<file path="config.mk">
export PLATFORM = ihp-sg13g2
export DESIGN_NAME = pawn_move_allow
export DESIGN_NICKNAME = d
export VERILOG_FILES = /design/src/rtl/chess_pkg.sv /design/src/rtl/pawn_rules_comb.sv /design/src/rtl/pawn_move_allow.sv
export SDC_FILE = /design/constraint.sdc
export NUM_CORES = 1
export LEC_CHECK = 0
export ABC_AREA = 1
export BUFFER_PORTS_ARGS = -buffer_cell sg13g2_buf_4
export CELL_PAD_IN_SITES_DETAIL_PLACEMENT = 2
export CELL_PAD_IN_SITES_GLOBAL_PLACEMENT = 2
export CORE_AREA = 18 18 81 84
export DETAILED_ROUTE_END_ITERATION = 16
export DIE_AREA = 0 0 99 102
export PLACE_DENSITY_LB_ADDON = 0.1
export SLEW_MARGIN = 20
export SYNTH_ARGS = -nofsm -noshare
export SYNTH_HDL_FRONTEND = slang
export SYNTH_HIERARCHICAL = 1
export SYNTH_SLANG_ARGS = --single-unit
</file>
<file path="constraint.sdc">
create_clock -name clk -period 0.9 [get_ports clk]
set_input_delay 0.09 -clock clk [delete_from_list [all_inputs] [get_ports clk]]
set_output_delay 0.09 -clock clk [all_outputs]
set_load 0.01 [all_outputs]
</file>
<file path="src/rtl/chess_pkg.sv">
// Shared chess constants and types for the per-piece move rule blocks.
// Provides colour encodings, rank constants, allow-vector bit indices,
// the packed board-square type and a colour-relative rank helper.
package chess_pkg;

    localparam int unsigned RANK_W  = 3;
    localparam int unsigned FILE_W  = 3;
    localparam int unsigned SQ_W    = RANK_W + FILE_W;
    localparam int unsigned ALLOW_W = 3;

    // Pawn colour encodings
    localparam logic WHITE = 1'b0;
    localparam logic BLACK = 1'b1;

    // Ranks as seen from white: RANK_1 is white's back rank
    localparam logic [RANK_W-1:0] RANK_1 = 3'd0;
    localparam logic [RANK_W-1:0] RANK_2 = 3'd1;
    localparam logic [RANK_W-1:0] RANK_3 = 3'd2;
    localparam logic [RANK_W-1:0] RANK_4 = 3'd3;
    localparam logic [RANK_W-1:0] RANK_5 = 3'd4;
    localparam logic [RANK_W-1:0] RANK_6 = 3'd5;
    localparam logic [RANK_W-1:0] RANK_7 = 3'd6;
    localparam logic [RANK_W-1:0] RANK_8 = 3'd7;

    // Bit positions inside the allow vector
    localparam int unsigned ALLOW_SINGLE = 0;
    localparam int unsigned ALLOW_DOUBLE = 1;
    localparam int unsigned ALLOW_PROMO  = 2;

    typedef logic [RANK_W-1:0]  rank_t;
    typedef logic [FILE_W-1:0]  file_t;
    typedef logic [ALLOW_W-1:0] allow_t;

    // Board square, index = rank*8 + file
    typedef struct packed {
        rank_t rank;
        file_t file;
    } square_t;

    // Rank as seen from the pawn's own side: black ranks are mirrored so
    // that both colours advance from RANK_2 towards RANK_8.
    function automatic rank_t rel_rank(input rank_t rank, input logic color);
        rel_rank = (color == BLACK) ? rank_t'(RANK_8 - rank) : rank;
    endfunction

endpackage : chess_pkg

</file>
<file path="src/rtl/pawn_rules_comb.sv">
// Combinational pawn forward-move rule function.
// Ports:
//   pos_i    : pawn square {rank, file}
//   color_i  : pawn colour (WHITE/BLACK)
//   allow_c  : unregistered permission flags {promo, double, single}
module pawn_rules_comb
    import chess_pkg::*;
(
    input  logic [5:0] pos_i,
    input  logic       color_i,
    output logic [2:0] allow_c
);

    square_t sq;
    rank_t   rrank;
    file_t   unused_file;

    assign sq          = square_t'(pos_i);
    assign rrank       = rel_rank(sq.rank, color_i);
    // Pawn pushes are file-independent
    assign unused_file = sq.file;

    // Rule table over the colour-relative rank
    always_comb begin
        allow_c = '0;
        unique case (rrank)
            // Own back rank is not a legal pawn square; last rank has no forward square
            RANK_1, RANK_8: allow_c = '0;
            RANK_2: begin
                allow_c[ALLOW_SINGLE] = 1'b1;
                allow_c[ALLOW_DOUBLE] = 1'b1;
            end
            RANK_3, RANK_4, RANK_5, RANK_6: begin
                allow_c[ALLOW_SINGLE] = 1'b1;
            end
            RANK_7: begin
                allow_c[ALLOW_SINGLE] = 1'b1;
                allow_c[ALLOW_PROMO]  = 1'b1;
            end
            default: allow_c = '0;
        endcase
    end

endmodule : pawn_rules_comb

</file>
<file path="src/rtl/pawn_move_allow.sv">
// Registered pawn move-permission generator.
// Ports:
//   clk       : system clock, rising edge
//   reset     : synchronous active-low reset
//   pos       : pawn square {rank[2:0], file[2:0]}
//   colorPawn : 0 = white, 1 = black
//   allow     : registered flags [0] single, [1] double, [2] promotion
module pawn_move_allow
    import chess_pkg::*;
(
    input  logic       clk,
    input  logic       reset,
    input  logic [5:0] pos,
    input  logic       colorPawn,
    output logic [2:0] allow
);

    allow_t allow_d;
    allow_t allow_q;

    pawn_rules_comb u_rules (
        .pos_i   (pos),
        .color_i (colorPawn),
        .allow_c (allow_d)
    );

    // Output register; reset wins over any evaluation
    always_ff @(posedge clk) begin
        if (!reset) begin
            allow_q <= '0;
        end else begin
            allow_q <= allow_d;
        end
    end

    assign allow = allow_q;

endmodule : pawn_move_allow

</file>
==> results_dict.tcl <==
set metrics [dict create \
    number_of_warning_messages_in_the_yosys_log 4 \
    clockRootBuffer "sg13g2_buf_2" \
    die-height_um 102 \
    globalRoute.busiestLayer "Metal2" \
    synth_top_flop_cell "sg13g2_dfrbpq_1" \
    fp.dieW_um 99 \
    critPathCaptureType "flip-flop" \
    global_route_wire_length_before_repair_mm 1.12 \
    synthesized_area_per_cell_um2 15.1 \
    run_status "completed" \
    tritoncts_clock_tree "built" \
    starting_density_pct 8.28 \
    worst_setup_startpoint "colorPawn" \
    yosys.cell_count.top_type "sg13g2_nand2_2" \
    post-cts-setup-buffer-count 0 \
    h-tree-depth 1 \
    clk_path_buf_depth 2 \
    post_cts.resized_instances 0 \
    setup_repair_after_global_routing_missed_its_margin "false" \
    power_per_cell_area_mw_per_mm2 757 \
    slew-limit-headroom_pct 94.4 \
    place_congestion 0.506 \
    gr_util_metal4_pct 0 \
    postCtsHoldBufs 0 \
    wl_metal2_um 322 \
    area_growth_pct 49.2 \
    synth.top_cells.by_count "4 x sg13g2_nand2_2, 3 x sg13g2_dfrbpq_1, 3 x sg13g2_inv_1, 3 x sg13g2_xnor2_1" \
    core_region_area_mm2 0.00401 \
    drv.max_cap_violation_count 0 \
    route.metal3.wl_um 391 \
    grt_util_metal2_pct 2.73 \
    vias_per_instance 4.25 \
    top_cell_type_s_share_of_synthesized_area_pct 44.3 \
    drive_above_1_share_pct 44.4 \
    worst_hold_path_type "input pin to flip-flop" \
    synth.distinct_cells 10 \
    drt-total-wl_um 714 \
    wl_metal4_um 0 \
    drv_fanout 0 \
    dpl-instance-area_um2 463 \
    report.final.hold_viol_count 0 \
    hold_start "reset" \
    max_freq_mhz 1840 \
    whs_path_depth 3 \
    initial_antenna_violation_count 0 \
    worst_pin_slew_ns 0.140 \
    ys_ff_latch 3 \
    arrival_ns 0.57 \
    finish.instance_area_um2 495 \
    final_period_minus_worst_setup_slack_ns 0.545 \
    power.ir.vdd_worst_uv 512 \
    slew_viol_final 0 \
    layout_setup_ws_ns 0.355 \
    sink_of_the_worst_hold_path "allow[0]$_SDFF_PN0_" \
    finalCritPeriodShare_pct 60.5 \
    gr-usage-all-layers_pct 1.21 \
    worst-path-max-fanout 5 \
    post_synth_main_area_contributors "sg13g2_dfrbpq_1 44%, sg13g2_nand2_2 13%, sg13g2_xnor2_1 13%" \
    final_routed_wire_length_divided_by_cell_count_um 19.8 \
    cts.reportedPaths.clkPinSlew_ns 0.04 \
    total_die_area_mm2 0.0101 \
    first_pass_iters 2 \
    drt-initial-drc-count 15 \
    final_count_of_negative_setup_slack_endpoints 0 \
    timing_worst_setup_path_type "input pin to flip-flop" \
    largest_register_ffs 3 \
    number_of_buffers_created_by_cts 3 \
    numClockSinks 3 \
    drt_drc_violations_left 0 \
    grt_residual_overflow 0 \
    start_kind "input pin" \
    power.leakage_nw 219 \
    grt_use_metal3_pct 2.16 \
    buffer_ports.inserted 8 \
    floorplan.tapcells 0 \
    layout.filler_cells 315 \
    timing.critical_path.required_ns 0.93 \
    number_of_global_route_vias_before_repair 178 \
    dr_total_vias 153 \
    num_rows 17 \
    ys_seq_area_share_pct 44.3 \
    yosysTopAreaCell "sg13g2_dfrbpq_1" \
    fin_setup_tns_ns 0 \
    dpl_worst_slack_ns 0.191 \
    post_synth_inst_count 22 \
    mappedNetlistArea_um2 332 \
    fin_nets 46 \
    detail-route-antenna-nets 0 \
    antenna_cells_inserted 0 \
    io-pin-count 12 \
    grt_max_degree 6 \
]
==> layer usage <==
metal   up-vias  share of wire [%]
Metal5        -                  0
Metal4        0                  0
Metal3        0                 55
Metal2       64                 45
Metal1       89                  -
==> power by group <==
| part | total, mW | switching (mW) | internal, mW |
|---|---|---|---|
| Combinational | 0.0618 | 0.0287 | 0.0331 |
| Clock | 0.120 | 0.0514 | 0.0685 |
| Sequential | 0.193 | 0.00149 | 0.191 |
| Total | 0.375 | 0.0815 | 0.293 |
==> per-stage QoR <==
stage / cells / util [%] / total power, mW / hold slack (ns)
2_1_floorplan: 24 / - / 0.225 / 0.163
3_3_place_gp: 32 / 11.5 / 0.258 / 0.245
3_5_place_dp: 32 / 11.5 / 0.258 / 0.245
4_1_cts: 36 / 12.4 / 0.378 / 0.0925
5_1_grt: 36 / 12.4 / 0.399 / 0.0856
6_report: 36 / 12.4 / 0.375 / 0.0910
==> final cells by class <==
| class | count | area (um2) | share of cell area (%) |
|---|---|---|---|
| Clock inverter | 1 | 5.44 | 1.10 |
| Clock buffer | 3 | 27.2 | 5.49 |
| Tie cell | 3 | 21.8 | 4.40 |
| Timing Repair Buffer | 8 | 116 | 23.4 |
| Sequential cell | 3 | 147 | 29.7 |
| Inverter | 4 | 23.6 | 4.76 |
| Multi-Input combinational cell | 14 | 154 | 31.1 |
==> placed cells by master (no fill, tap or decap) <==
master           count
sg13g2_inv_1         4
sg13g2_nand3_1       1
sg13g2_buf_4         8
sg13g2_dfrbpq_1      3
sg13g2_nor2_1        2
sg13g2_buf_2         3
sg13g2_inv_2         1
sg13g2_xor2_1        2
sg13g2_xnor2_1       3
sg13g2_tiehi         3
sg13g2_nand2_2       4
sg13g2_nand2_1       2
==> logic make-up (layout without fill, tap and decap cells) <==
logic type	Yosys count	in the layout	share of synthesized area (%)
xor+xnor	5	5	21.9
simple gates	9	9	24.6
flops	3	3	44.3
other cells	1	3	2.19
buf+inv	4	16	7.10
==> critical path: stages <==
cell            delay [ns]
sg13g2_buf_4          0.09
sg13g2_xor2_1         0.13
sg13g2_nand2_1        0.09
sg13g2_nor2_1         0.09
sg13g2_nand2_2        0.06
sg13g2_inv_1          0.03
==> worst max-delay path by stage <==
stage,end,slack [ns]
floorplan,allow[2]$_SDFF_PN0_,0.38
global placement,allow[2]$_SDFF_PN0_,0.20
detailed placement,allow[2]$_SDFF_PN0_,0.19
CTS,allow[2]$_SDFF_PN0_,0.34
global route,allow[2]$_SDFF_PN0_,0.27
finish,allow[2]$_SDFF_PN0_,0.36
No activity file was read; power rests on OpenSTA's default activity.
